File: src/rtl/ai_i2s_tx_block.sv
// I2S transmitter: a TX FIFO feeds a shift register that is serialized MSB first,
// one bit per clk_en strobe, with the standard one-bit delay after word select changes.
module ai_i2s_tx_block #(
    parameter int DATA_WIDTH = 32,
    parameter int FIFO_DEPTH = 16
) (
    input  logic                          clk,
    input  logic                          rst,
    input  logic                          tx_en,
    input  logic                          clk_en,
    input  logic [5:0]                    resolution,
    input  logic                          tswap,
    input  logic                          wr_en,
    input  logic [DATA_WIDTH-1:0]         wr_data,
    input  logic                          underrun_clr,
    output logic                          sd,
    output logic                          ws,
    output logic                          fifo_full,
    output logic                          fifo_empty,
    output logic [$clog2(FIFO_DEPTH):0]   fifo_level,
    output logic                          underrun
);

    localparam int AW = $clog2(FIFO_DEPTH);
    localparam int LW = AW + 1;
    localparam logic [5:0] MAX_BITS = (DATA_WIDTH < 32) ? 6'(DATA_WIDTH) : 6'd32;

    localparam logic [0:0] S_IDLE  = 1'b0;
    localparam logic [0:0] S_SHIFT = 1'b1;

    logic [DATA_WIDTH-1:0] mem_q [FIFO_DEPTH];
    logic [AW-1:0]         wr_ptr_q, wr_ptr_d;
    logic [AW-1:0]         rd_ptr_q, rd_ptr_d;
    logic [LW-1:0]         level_q, level_d;
    logic                  full_q, full_d;
    logic                  empty_q, empty_d;

    logic [0:0]            state_q, state_d;
    logic [31:0]           shift_q, shift_d;
    logic [4:0]            idx_q, idx_d;
    logic                  sd_q, sd_d;
    logic                  ws_q, ws_d;
    logic                  underrun_q, underrun_d;

    logic [5:0]            actual_bits;
    logic [4:0]            load_idx;
    logic [DATA_WIDTH-1:0] rd_word;
    logic [31:0]           load_word;
    logic                  pop_req;
    logic                  pop_ok;
    logic                  push_ok;

    assign actual_bits = (resolution >= 6'd16 && resolution <= MAX_BITS) ? resolution : 6'd16;
    assign load_idx    = 5'(actual_bits - 6'd1);
    assign rd_word     = mem_q[rd_ptr_q];

    // Half-swap only makes sense for 32-bit containers; narrower words are zero-extended.
    generate
        if (DATA_WIDTH == 32) begin : g_w32
            assign load_word = tswap ? {rd_word[15:0], rd_word[31:16]} : rd_word;
        end else begin : g_w16
            assign load_word = {16'h0000, rd_word};
        end
    endgenerate

    always_comb begin
        state_d    = state_q;
        shift_d    = shift_q;
        idx_d      = idx_q;
        sd_d       = sd_q;
        ws_d       = ws_q;
        underrun_d = underrun_q;
        pop_req    = 1'b0;

        if (!tx_en) begin
            state_d = S_IDLE;
            sd_d    = 1'b0;
            ws_d    = 1'b0;
            idx_d   = 5'd0;
        end else if (clk_en) begin
            case (state_q)
                S_IDLE: begin
                    sd_d    = 1'b0;
                    ws_d    = 1'b0;
                    pop_req = 1'b1;
                    state_d = S_SHIFT;
                end
                S_SHIFT: begin
                    sd_d = shift_q[idx_q];
                    if (idx_q != 5'd0) begin
                        idx_d = idx_q - 5'd1;
                    end else begin
                        ws_d    = ~ws_q;
                        pop_req = 1'b1;
                    end
                end
                default: state_d = S_IDLE;
            endcase
        end

        // A slot starting on an empty FIFO transmits silence and flags it.
        if (pop_req) begin
            shift_d = empty_q ? 32'h0 : load_word;
            idx_d   = load_idx;
        end

        if (pop_req && empty_q) begin
            underrun_d = 1'b1;
        end else if (underrun_clr) begin
            underrun_d = 1'b0;
        end
    end

    always_comb begin
        pop_ok   = pop_req & ~empty_q;
        push_ok  = wr_en & (~full_q | pop_ok);
        wr_ptr_d = push_ok ? wr_ptr_q + AW'(1) : wr_ptr_q;
        rd_ptr_d = pop_ok ? rd_ptr_q + AW'(1) : rd_ptr_q;
        level_d  = level_q + LW'(push_ok) - LW'(pop_ok);
        full_d   = (level_d == LW'(FIFO_DEPTH));
        empty_d  = (level_d == LW'(0));
    end

    always_ff @(posedge clk) begin
        if (push_ok && !rst) begin
            mem_q[wr_ptr_q] <= wr_data;
        end
    end

    always_ff @(posedge clk) begin
        if (rst) begin
            wr_ptr_q   <= '0;
            rd_ptr_q   <= '0;
            level_q    <= '0;
            full_q     <= 1'b0;
            empty_q    <= 1'b1;
            state_q    <= S_IDLE;
            shift_q    <= '0;
            idx_q      <= '0;
            sd_q       <= 1'b0;
            ws_q       <= 1'b0;
            underrun_q <= 1'b0;
        end else begin
            wr_ptr_q   <= wr_ptr_d;
            rd_ptr_q   <= rd_ptr_d;
            level_q    <= level_d;
            full_q     <= full_d;
            empty_q    <= empty_d;
            state_q    <= state_d;
            shift_q    <= shift_d;
            idx_q      <= idx_d;
            sd_q       <= sd_d;
            ws_q       <= ws_d;
            underrun_q <= underrun_d;
        end
    end

    assign sd         = sd_q;
    assign ws         = ws_q;
    assign fifo_full  = full_q;
    assign fifo_empty = empty_q;
    assign fifo_level = level_q;
    assign underrun   = underrun_q;

endmodule

File: config.mk
export PLATFORM = asap7
export DESIGN_NAME = ai_i2s_tx_block
export DESIGN_NICKNAME = d
export VERILOG_FILES = /design/src/rtl/ai_i2s_tx_block.sv
export SDC_FILE = /design/constraint.sdc
export NUM_CORES = 1
export LEC_CHECK = 0
export ABC_AREA = 1
export ABC_CLOCK_PERIOD_IN_PS = 710
export BUFFER_PORTS_ARGS = -buffer_cell BUFx2_ASAP7_75t_R
export CORE_ASPECT_RATIO = 2
export CORE_MARGIN = 1
export CORE_UTILIZATION = 35
export CORNER = TC
export DETAILED_ROUTE_END_ITERATION = 16
export RECOVER_POWER = 50
export SYNTH_ARGS = -nofsm -noshare
export SYNTH_HDL_FRONTEND = slang
export SYNTH_SLANG_ARGS = --single-unit
File: constraint.sdc
# times in ps, capacitances in fF
create_clock -name clk -period 710 [get_ports clk]
set_clock_uncertainty 20 [all_clocks]
set_input_delay 106.5 -clock clk [delete_from_list [all_inputs] [get_ports clk]]
set_output_delay 106.5 -clock clk [all_outputs]
set_load 1 [all_outputs]
Word level (Yosys, flattened, before mapping):

Memory sizes are Yosys's and may differ from the RTL's. A register that Yosys moved wholly into a read port is not among the register bits.
Cells that the tools add are included.
Widths: inputs -> output; s select.

* bits in registers: 56
* RAM bits: 512
* input port bits: 45
* output and inout port bits: 10
* logic and storage cells: 67
* memories kept: 1

* $add $sub $neg: 6
* magnitude comparators: 3
* equal/unequal tests: 5
* muxes and demuxes: 23
* bitwise logic cells: 8
* reductions and logical operators: 10

Memory list
* mem_q: words 16, bits a word 32, read ports 1, clocked after memory_dff 1, write ports 1, line 31 `logic [DATA_WIDTH-1:0] mem_q [FIFO_DEPTH];`

Operators by type and width (count)
* $mux 32: 2
* $mux 5: 6
* $sub 5x1->5 const B: 2
* $mux 1: 9
* $ne 3x1->1 const B: 3
* $add 4x1->4 const B: 2
* $mux 4: 2
* $ge 6x5->1 const B: 1
* $le 6x6->1 const B: 1
* $lt 5x6->1 const B: 1
* $pmux 1 s2: 3
* $add 5x1->5: 1
* $bmux 1 s5: 1
* $eq 5x5->1 const B: 1
* $logic_not 5->1: 1
* $not 1->1: 5
* $reduce_bool 5->1: 1
* $sub 5x1->5: 1
* $logic_and 1x1->1: 3
* $reduce_and 3->1: 1
* $and 1x1->1: 2
* $ne 2x2->1 const B: 1
* $reduce_and 2->1: 1
* $reduce_bool 2->1: 1
* other kinds (3): 3

Depth between registers and ports, before layout:

Gate-level depths: netlist of the first run.

* depth in word-level cells: 11
* gate-level depth with buffers: 17

Least setup slack after synthesis of the first run:

No wires, ideal clock.

* path type: input -> register
* from: in clk_en
* to: reg full_q (netlist: fifo_full)
* arrival: 428.2 ps
* setup slack: 241.2 ps
* cell stages on the path: 13
* buffers on the path: 1
* cells stage by stage: INVx1 AOI21x1 NAND3x2 NOR2x1 INVx2 AOI21x1 FAx1 INVx1 AO21x1 NAND2x1 OA21x2 BUFx2 AND4x1

* word-level cells in the longest chain between the ends: 8

Ends and longest elaborated chain
* start: declaration: line 10 `input logic clk_en,`
* $mux 1 (*): line 80 `end else if (clk_en) begin`
* $mux 1 (*): line 75 `if (!tx_en) begin`
* $and 1x1->1 (*): line 115 `pop_ok = pop_req & ~empty_q;`
* $or 1x1->1: line 116 `push_ok = wr_en & (~full_q | pop_ok);`
* $and 1x1->1: line 116
* $add 5x1->5: line 119 `level_d = level_q + LW'(push_ok) - LW'(pop_ok);`
* $sub 5x1->5 (*): line 119
* $eq 5x5->1 (*): line 120 `full_d = (level_d == LW'(FIFO_DEPTH));`
* end signal: assignment: line 147 `full_q <= full_d;`
* end: declaration: line 35 `logic full_q, full_d;`

Mark *: on every way between the ends. The rest lies on a longest branch, timed or not.
A chain may end at the register's enable or synchronous reset.

==> out/metrics.yaml, run 1 <==
timing:
  max_freq_ghz: 1.46
  timing.final.max_slew_violations: 216
  tightestPinTransition_ps: 701
  finalHoldViolCount: 0
  setup_total_negative_slack_ps: 0
  max-slew-margin-rel_pct: -119
  setup_slack_ps: 23.6
  final_min_period_over_clock_period_pct: 96.7
  setup_viol: 0
  min_period_ps: 686
  grt_setup_unrepaired: "false"
  finalHoldWorstSlack_ps: 31.5
worst_hold_path:
  worstHoldEndpoint: "mem_q[14][10]"
  hold_path.startpoint: "mem_q[14][10]"
  holdCritPathClass: "flip-flop to flip-flop"
  worstHoldPathCells: 1
route:
  drt_wl_total_um: 10300
  route.detailed.wl_per_inst_um: 3.01
  detailroute.via_count: 27500
  drt_drc_violations_left: 0
  drtPass1Iterations: 4
  detail_route.vias_per_cell: 8.05
  drt_iter0_drc: 508
  antenna_violating_nets_remaining: 0
die:
  die_h_um: 50.5
  cell_row_count: 179
  boundaryPins: 55
  initial_utilization_pct: 35.2
  die_width_um: 26.3
  die_area_um2: 1330
  area_of_the_core_region_um2: 1170
layout:
  layout-drive-gt1-share_pct: 9.72
  layout.cells.most_common: "AO21x1_ASAP7_75t_R"
  diodes: 0
  sequential_cell_area_um2: 167
  post-route-cell-area_um2: 421
  flow.area_growth_from_synthesis_pct: 2.06
  multi_input_gate_area_um2: 213
  mostFrequentLayoutCells: "781 x AO21x1_ASAP7_75t_R, 602 x NAND2x1_ASAP7_75t_R, 569 x DFFHQNx1_ASAP7_75t_R, 391 x OAI21x1_ASAP7_75t_R, 149 x OR3x1_ASAP7_75t_R"
  layout.filler_cells: 5615
  nets: 3081
critical_path:
  crit_chain: "BUFx10 -> BUFx2 -> AO21x1 -> AO21x1 -> AND2x2 -> OA21x2 -> OA21x2 -> NAND2x1 -> NAND3x1 -> AOI21x1"
  crit_cells: 10
  cpMaxStageDelayCell: "BUFx2_ASAP7_75t_R"
  critical-path-max-stage-delay_ps: 87
  worstPathBufferInverterCount: 2
  rrSetupSlack_ps: 24
  critical_path.reg2reg.endpoint: "shift_q[3]"
  timing.critical_path.fanout_max: 107
  worst_ep_required_time_ps: 755
  worst_path_dominant_cell_family: "compound AO/OA/AOI/OAI gates"
  worst_setup_path_end_kind: "flip-flop"
  critPathArrivalTime_ps: 731
  setup.worst_path.start_class: "flip-flop"
  critical_path_type: "flip-flop to flip-flop"
  timing.reg2reg.worst_path_depth: 10
yosys:
  post-synth-top-area-cell: "DFFHQNx1_ASAP7_75t_R"
  synth_seq_cells: 572
  synth_sequential_area_ratio_pct: 40.5
  synth_xor_xnor_area_share_pct: 0.0778
  netlist_top_cells_area: "DFFHQNx1_ASAP7_75t_R 40%, AO21x1_ASAP7_75t_R 17%, NAND2x1_ASAP7_75t_R 13%, OAI21x1_ASAP7_75t_R 11%, BUFx2_ASAP7_75t_R 3.5%"
  synthDominantCellAreaShare_pct: 40.5
  post_synth.cell_area_avg_um2: 0.129
  synth_comb_area_leader: "compound AO/OA/AOI/OAI gates"
  yosys.area_share.simple_pct: 20.0
  synth.yosys.warnings: 1
  post_synth_inst_count: 3185
  synth.lib_cells_used.distinct: 35
  mappedNetlistNets: 3231
  synth-compound-area-share_pct: 31.5
  synth_area_um2: 412
  post_synth_fa_ha_maj_area_fraction_pct: 0.0495
clocking:
  number_of_cts_inserted_buffers: 28
  clock_tree_from_tritoncts: "done"
  clockBufferDepth: 3
  hold_buffer_count_at_cts: 0
  cts.repair.resized: 0
  cts.clk_slew.worst_paths_ps: 18
  clockRootBuffer: "BUFx16f_ASAP7_75t_R"
  clock_tree.htree_level_count: 1
  postCtsSetupRepairBufs: 0
  clk-insertion-delay-late_ps: 90
  numClockSinks: 572
placement:
  io_buffers: 54
  dp.final_hpwl_um: 6360
  finalWeightedCongestion: 0.565
  dpl_worst_slack_ps: 141
  dpl_cell_area_um2: 405
global_route:
  grt_pass1_vias: 24600
  pin_count_of_the_biggest_net_entering_global_routing: 150
  grt_first_pass_wirelength_um: 15000
  grt-ovfl-total: 0
  globalRouteTotalUtil_pct: 9.09
power:
  power_per_cell_area_nw_per_um2: 6090
  peak_supply_drop_mv: 2.57
  report.power.total_mw: 2.56
  leakage_nw: 402
flow_run:
  cap_violations: 1
status:
  failed_checks: "max-capacitance violations, max-slew violations"
  outcome: "finished, violations left"
-- final cells by class --
class | instances | share of cell area, %
clock buffers | 45 | 3.56
clock inverters | 7 | 0.288
inverters | 87 | 0.926
multi-input cells | 2226 | 50.5
flip-flops and latches | 572 | 39.7
well taps | 358 | 2.48
repair buffers | 120 | 2.53
-- synthesized netlist by cell type, drive strengths merged --
cell,count
OR3,149
AOI221,1
FA,1
AND2,56
AO21,781
AND4,1
AO32,1
OR2,1
INV,87
AND3,49
XOR2,2
AOI21,73
OR5,1
BUF,300
NOR3,1
AOI211,4
OAI22,1
OA211,4
OA21,45
DFFHQN,572
OAI21,391
NAND2,604
NOR2,25
OA22,8
NAND3,27
-- logic make-up after synthesis --
logic type	count (synthesis)
AOI/OAI and AO/OA	1309
xor gates and xnor gates	2
adders and majority gates	1
buffers and inverters	387
DFF	572
and+or+nand+nor	914
-- sequential cells by signal, summed over array words and instances (netlist names), named ones only --
register and flops:
shift_q 32, mem_q 512, fifo_level 5, fifo_full 1, wr_ptr_q 4, fifo_empty 1, rd_ptr_q 4, idx_q 5
ws 1, underrun 1, state_q 1, sd 1
-- worst max path at each step --
stage / slack [ps] / from / endpoint
global placement: 144 / idx_q[0] / mem_q[7][27]
floorplan: 241 / clk_en / fifo_full
detailed placement: 141 / idx_q[0] / mem_q[7][29]
CTS: 128 / idx_q[0] / mem_q[10][10]
global route: 55 / idx_q[0] / mem_q[13][3]
finish: 24 / flip-flop / shift_q[3]
-- worst reg2reg max path, stage by stage, from the launching register on --
cell                  delay, ps
DFFHQNx3_ASAP7_75t_R         79
BUFx10_ASAP7_75t_R           37
BUFx2_ASAP7_75t_R            99
AO21x1_ASAP7_75t_R          272
AO21x1_ASAP7_75t_R           26
AND2x2_ASAP7_75t_R           21
OA21x2_ASAP7_75t_R           22
OA21x2_ASAP7_75t_R           34
NAND2x1_ASAP7_75t_R          23
NAND3x1_ASAP7_75t_R          16
AOI21x1_ASAP7_75t_R          15
-- per-stage QoR --
step,instances,utilization [%]
6_report,3415,36.0
5_1_grt,3415,36.0
4_1_cts,3414,36.1
3_5_place_dp,3362,34.7
3_3_place_gp,3362,34.7
2_1_floorplan,3185,-
-- where the power goes --
| part | leakage [nW] | switching [mW] | internal, mW |
|---|---|---|---|
| sequential | 125 | 0.0918 | 1.17 |
| clock | 24.9 | 0.350 | 0.473 |
| combinational | 252 | 0.249 | 0.227 |
| total | 402 | 0.690 | 1.87 |
-- metal layers --
metal | global-route usage, % | routed length [um] | up-vias | part of all wire [%]
M6 | 0 | 0 | 2 | 0
M5 | 1.52 | 194 | 2 | 1.9
M4 | 1.06 | 640 | 105 | 6.2
M2 | 19.4 | 3750 | 15800 | 36
M7 | 0 | 3 | - | 0.029
M3 | 21.4 | 5680 | 1096 | 55
M1 | - | - | 10400 | -
Power figures use the tool's default switching activity.
==> run 2: changes to the inputs <==
CTS_BUF_LIST = BUFx8_ASAP7_75t_R   (was not set)
==> run 2 against run 1 <==
The run ends with max-slew violations unresolved. Sequential share of layout area up 0.19 points. Critical endpoint is now shift_q[24]. Clock-buffer cell count rose by 27. Die area unchanged. Highest routed layer unchanged. Cell area is 0.49% lower.
==> out/metrics.yaml, run 2 (synthesis gave the netlist of run 1 again) <==
layout:
  mostFrequentLayoutCells: "781 x AO21x1_ASAP7_75t_R, 602 x NAND2x1_ASAP7_75t_R, 569 x DFFHQNx1_ASAP7_75t_R, 391 x OAI21x1_ASAP7_75t_R, 149 x OR3x1_ASAP7_75t_R"
  flow.area_growth_from_synthesis_pct: 1.56
  top_register: "mem_q"
  diodes: 0
  nets: 3112
  layout-drive-gt1-share_pct: 10.4
  largest_register_ffs: 512
  layout.cells.most_common: "AO21x1_ASAP7_75t_R"
  largestRegisters: "mem_q (512), shift_q (32)"
  post_layout_nonfiller_instances: 3466
clocking:
  numClockSinks: 572
  postCtsSetupRepairBufs: 0
  cts.clk_slew.worst_paths_ps: 17
  number_of_cts_inserted_buffers: 59
  clock_tree.htree_level_count: 2
  clk-insertion-delay-late_ps: 97
  hold_buffer_count_at_cts: 0
  clock_tree_from_tritoncts: "done"
  cts.repair.resized: 0
  clockRootBuffer: "BUFx8_ASAP7_75t_R"
  clockBufferDepth: 3
power:
  peak_supply_drop_mv: 1.72
  report.power.total_mw: 2.43
  power_per_cell_area_nw_per_um2: 5820
  leakage_nw: 395
die:
  cell_row_count: 179
  die_width_um: 26.3
  die_h_um: 50.5
  area_of_the_core_region_um2: 1170
  boundaryPins: 55
  initial_utilization_pct: 35.2
  die_area_um2: 1330
global_route:
  globalRouteTotalUtil_pct: 9.22
  pin_count_of_the_biggest_net_entering_global_routing: 150
  grt_pass1_vias: 24900
  grt_first_pass_wirelength_um: 15100
  grt-ovfl-total: 0
timing:
  setup_total_negative_slack_ps: 0
  final_min_period_over_clock_period_pct: 91.0
  tightestPinTransition_ps: 607
  finalHoldWorstSlack_ps: 31.5
  grt_setup_unrepaired: "false"
  setup_viol: 0
  timing.final.max_slew_violations: 216
  min_period_ps: 646
  max_freq_ghz: 1.55
  max-slew-margin-rel_pct: -89.7
  finalHoldViolCount: 0
placement:
  place.detailed.instances: 3362
  io_buffers: 54
  dp.final_hpwl_um: 6360
  finalWeightedCongestion: 0.565
critical_path:
  critical-path-max-stage-delay_ps: 138
  worst_setup_path_end_kind: "flip-flop"
  critPathArrivalTime_ps: 710
  timing.critical_path.fanout_max: 107
  critical_path_type: "flip-flop to flip-flop"
  timing.reg2reg.worst_path_depth: 11
  rrSetupSlack_ps: 64
  crit_chain: "BUFx10 -> BUFx2 -> AO21x1 -> AO21x1 -> NAND2x1 -> NAND2x1 -> AO21x1 -> OA21x2 -> NAND2x1 -> NAND3x1 -> AOI21x1"
  timing.critical_path.to: "shift_q[24]"
  cpMaxStageDelayCell: "BUFx2_ASAP7_75t_R"
  crit_cells: 11
  worst_ep_required_time_ps: 774
  critical_path.reg2reg.endpoint: "shift_q[24]"
  worstPathBufferInverterCount: 2
  setup.worst_path.start_class: "flip-flop"
  worst_path_dominant_cell_family: "buffers and inverters"
status:
  outcome: "finished, violations left"
  failed_checks: "max-slew violations"
route:
  detailroute.wirelength.m4_um: 687
  drtPass1Iterations: 4
  dr_wl_m3_um: 5700
  drt_drc_violations_left: 0
  drt_iter0_drc: 508
  antenna_violating_nets_remaining: 0
  drt_wl_total_um: 10400
  m2_length_um: 3730
  detailroute.via_count: 27600
  route.detailed.wl_per_inst_um: 2.99
  detail_route.vias_per_cell: 7.97
flow_run:
  cap_violations: 0
worst_hold_path:
  holdCritPathClass: "flip-flop to flip-flop"
run 2: cell count changes in the layout (fill, tap and decap cells not counted), moves of 2 or more:
cell                 delta
BUFx16f_ASAP7_75t_R     -3
BUFx4f_ASAP7_75t_R      -8
INVx3_ASAP7_75t_R       -2
INVx2_ASAP7_75t_R       +5
BUFx24_ASAP7_75t_R     -28
BUFx3_ASAP7_75t_R       +2
BUFx10_ASAP7_75t_R      -3
INVx1_ASAP7_75t_R      +24
BUFx8_ASAP7_75t_R      +72
BUFx2_ASAP7_75t_R       -5
INVx6_ASAP7_75t_R       -2
run 2: metal layers:
layer | up-vias | part of all wire [%] | track usage (%)
M6 | 2 | 0 | 0
M2 | 15800 | 36 | 19.4
M7 | - | 0.029 | 0
M4 | 151 | 6.6 | 1.41
M1 | 10500 | - | -
M3 | 1155 | 55 | 21.6
M5 | 2 | 2.3 | 1.80
run 2: worst min-delay path by stage:
stage,start,endpoint,slack (ps),depth (start not counted)
global route,rst,fifo_level[4],25,3
floorplan,mem_q[0][10],mem_q[0][10],30,1
CTS,rst,fifo_level[4],23,3
detailed placement,mem_q[2][7],mem_q[2][7],32,1
global placement,mem_q[5][20],mem_q[5][20],31,1
finish,mem_q[4][20],mem_q[4][20],32,1
run 2: area by class of cell:
class	count	area [um2]
clock buffer	72	12.6
clock inverter	31	1.50
fill	5676	751
inverter	87	3.89
multi-input combinational	2226	213
sequential	572	167
tap	358	10.4
timing repair buffer	120	10.7
run 2: power breakdown:
part           switching [mW]  internal (mW)  total [mW]
Combinational           0.248          0.226       0.475
Sequential             0.0919           1.17        1.27
Clock                   0.343          0.351       0.693
run 2: stage by stage:
stage | area, um2 | util [%] | worst slack (ps)
4_1_cts | 419 | 35.9 | 129
5_1_grt | 419 | 35.8 | 52.5
2_1_floorplan | 412 | - | 241
3_5_place_dp | 405 | 34.7 | 141
3_3_place_gp | 405 | 34.7 | 144
6_report | 419 | 35.8 | 63.7
==> run 3: changes to the inputs <==
MAX_ROUTING_LAYER = M5   (was not set)
SKIP_CTS_REPAIR_TIMING = 1   (was not set)
==> run 3 against run 2 <==
The flow now finishes without violations. Sequential power about the same. Via count decreased by 0.43%. Utilization increased by 0.076 points. Critical path type unchanged. Clock power increased by 4.9%. Clock-buffer cell count increased by 5. Worst setup slack got worse by 0.63 ps. Critical endpoint is now shift_q[2]. Worst hold slack got worse by 0.065 ps. Global-route usage increased by 2.7 points. Largest cell class unchanged. Fmax about the same. Largest power group unchanged. Critical path depth decreased by 1. Combinational power about the same.
==> out/metrics.yaml, run 3 (synthesis gave the netlist of run 1 again) <==
timing:
  setup_slack_ps: 63.0
  finalHoldViolCount: 0
  setup_viol: 0
  max_freq_ghz: 1.55
  max-slew-margin-rel_pct: 4.79
  min_period_ps: 647
  tightestPinTransition_ps: 305
  grt_setup_unrepaired: "false"
  setup_total_negative_slack_ps: 0
  final_min_period_over_clock_period_pct: 91.1
  timing.final.max_slew_violations: 0
  finalHoldWorstSlack_ps: 31.5
route:
  drt_iter0_drc: 533
  route.detailed.wl_per_inst_um: 2.96
  antenna_violating_nets_remaining: 0
  drtPass1Iterations: 4
  drt_wl_total_um: 10300
  detail_route.vias_per_cell: 7.94
  drt_drc_violations_left: 0
  detailroute.via_count: 27500
die:
  die_area_um2: 1330
  initial_utilization_pct: 35.2
  die_width_um: 26.3
  die_h_um: 50.5
  area_of_the_core_region_um2: 1170
  boundaryPins: 55
  cell_row_count: 179
placement:
  dp.final_hpwl_um: 6320
  io_buffers: 54
  finalWeightedCongestion: 0.594
  place.detailed.instances: 3353
  dpl_worst_slack_ps: 129
global_route:
  grt_first_pass_wirelength_um: 15100
  globalRouteTotalUtil_pct: 11.9
  pin_count_of_the_biggest_net_entering_global_routing: 101
  grt-ovfl-total: 0
  grt_pass1_vias: 25000
power:
  power_per_cell_area_nw_per_um2: 5880
  peak_supply_drop_mv: 1.62
  report.power.total_mw: 2.47
  leakage_nw: 396
layout:
  top_register: "mem_q"
  nets: 3103
  largestRegisters: "mem_q (512), shift_q (32)"
  flow.area_growth_from_synthesis_pct: 1.78
  largest_register_ffs: 512
  layout.cells.most_common: "AO21x1_ASAP7_75t_R"
  diodes: 0
  post_layout_nonfiller_instances: 3466
  layout-drive-gt1-share_pct: 10.4
  mostFrequentLayoutCells: "781 x AO21x1_ASAP7_75t_R, 602 x NAND2x1_ASAP7_75t_R, 570 x DFFHQNx1_ASAP7_75t_R, 391 x OAI21x1_ASAP7_75t_R, 149 x OR3x1_ASAP7_75t_R"
critical_path:
  timing.critical_path.fanout_max: 100
  critical_path_type: "flip-flop to flip-flop"
  worst_ep_required_time_ps: 765
  critPathArrivalTime_ps: 702
  worst_setup_path_end_kind: "flip-flop"
  setup.worst_path.start_class: "flip-flop"
clocking:
  numClockSinks: 572
  clk-insertion-delay-late_ps: 99
  clockRootBuffer: "BUFx8_ASAP7_75t_R"
  number_of_cts_inserted_buffers: 60
  clockBufferDepth: 3
  clock_tree.htree_level_count: 2
  cts.clk_slew.worst_paths_ps: 17
  clock_tree_from_tritoncts: "done"
worst_hold_path:
  holdCritPathClass: "flip-flop to flip-flop"
flow_run:
  cap_violations: 0
status:
  outcome: "completed"
run 3: critical path, cell delays in order, from the launching register on:
cell and delay [ps]:
DFFHQNx1_ASAP7_75t_R 174, INVx3_ASAP7_75t_R 94, BUFx24_ASAP7_75t_R 66, AO21x1_ASAP7_75t_R 48, AOI21x1_ASAP7_75t_R 14, OR3x1_ASAP7_75t_R 21
AND3x1_ASAP7_75t_R 29, NOR2x1_ASAP7_75t_R 21, AND2x2_ASAP7_75t_R 26, OR3x1_ASAP7_75t_R 30, AOI21x1_ASAP7_75t_R 13
run 3: power breakdown:
part           leakage, nW  internal, mW  total, mW  switching, mW
registers              125          1.17       1.27         0.0922
clock network         19.9         0.377      0.727          0.350
logic                  251         0.225      0.474          0.248
total                  396          1.78       2.47          0.691
run 3: routing by layer:
metal | up-vias | GRT usage (%) | wire [um]
M6 | 0 | - | 0
M4 | 120 | 1.31 | 616
M7 | - | - | 0
M1 | 10500 | - | -
M5 | 0 | 1.50 | 185
M3 | 1050 | 22.1 | 5820
M2 | 15800 | 18.8 | 3640
run 3: final cells by class:
cell class                      instances  area, um2
Clock buffer                           77       13.5
Inverter                               87       3.91
Sequential cell                       572        167
Clock inverter                         36       2.11
Timing Repair Buffer                  110       10.1
Fill cell                            5691        750
Multi-Input combinational cell       2226        213
Tap cell                              358       10.4
run 3: worst paths after layout:
kind	cells after the start	slack, ps	start	endpoint
worst max-delay path	10	63	flip-flop	shift_q[2]
worst min-delay path	1	31	mem_q[9][14]	mem_q[9][14]
worst max register to register	10	63	flip-flop	shift_q[2]
worst min register to register	1	31	mem_q[9][14]	mem_q[9][14]
run 3: stage by stage:
step / util [%] / area, um2
floorplan: - / 412
finish: 35.9 / 419
global placement: 34.6 / 405
detailed placement: 34.6 / 405
global route: 35.9 / 419
CTS: 36.0 / 420
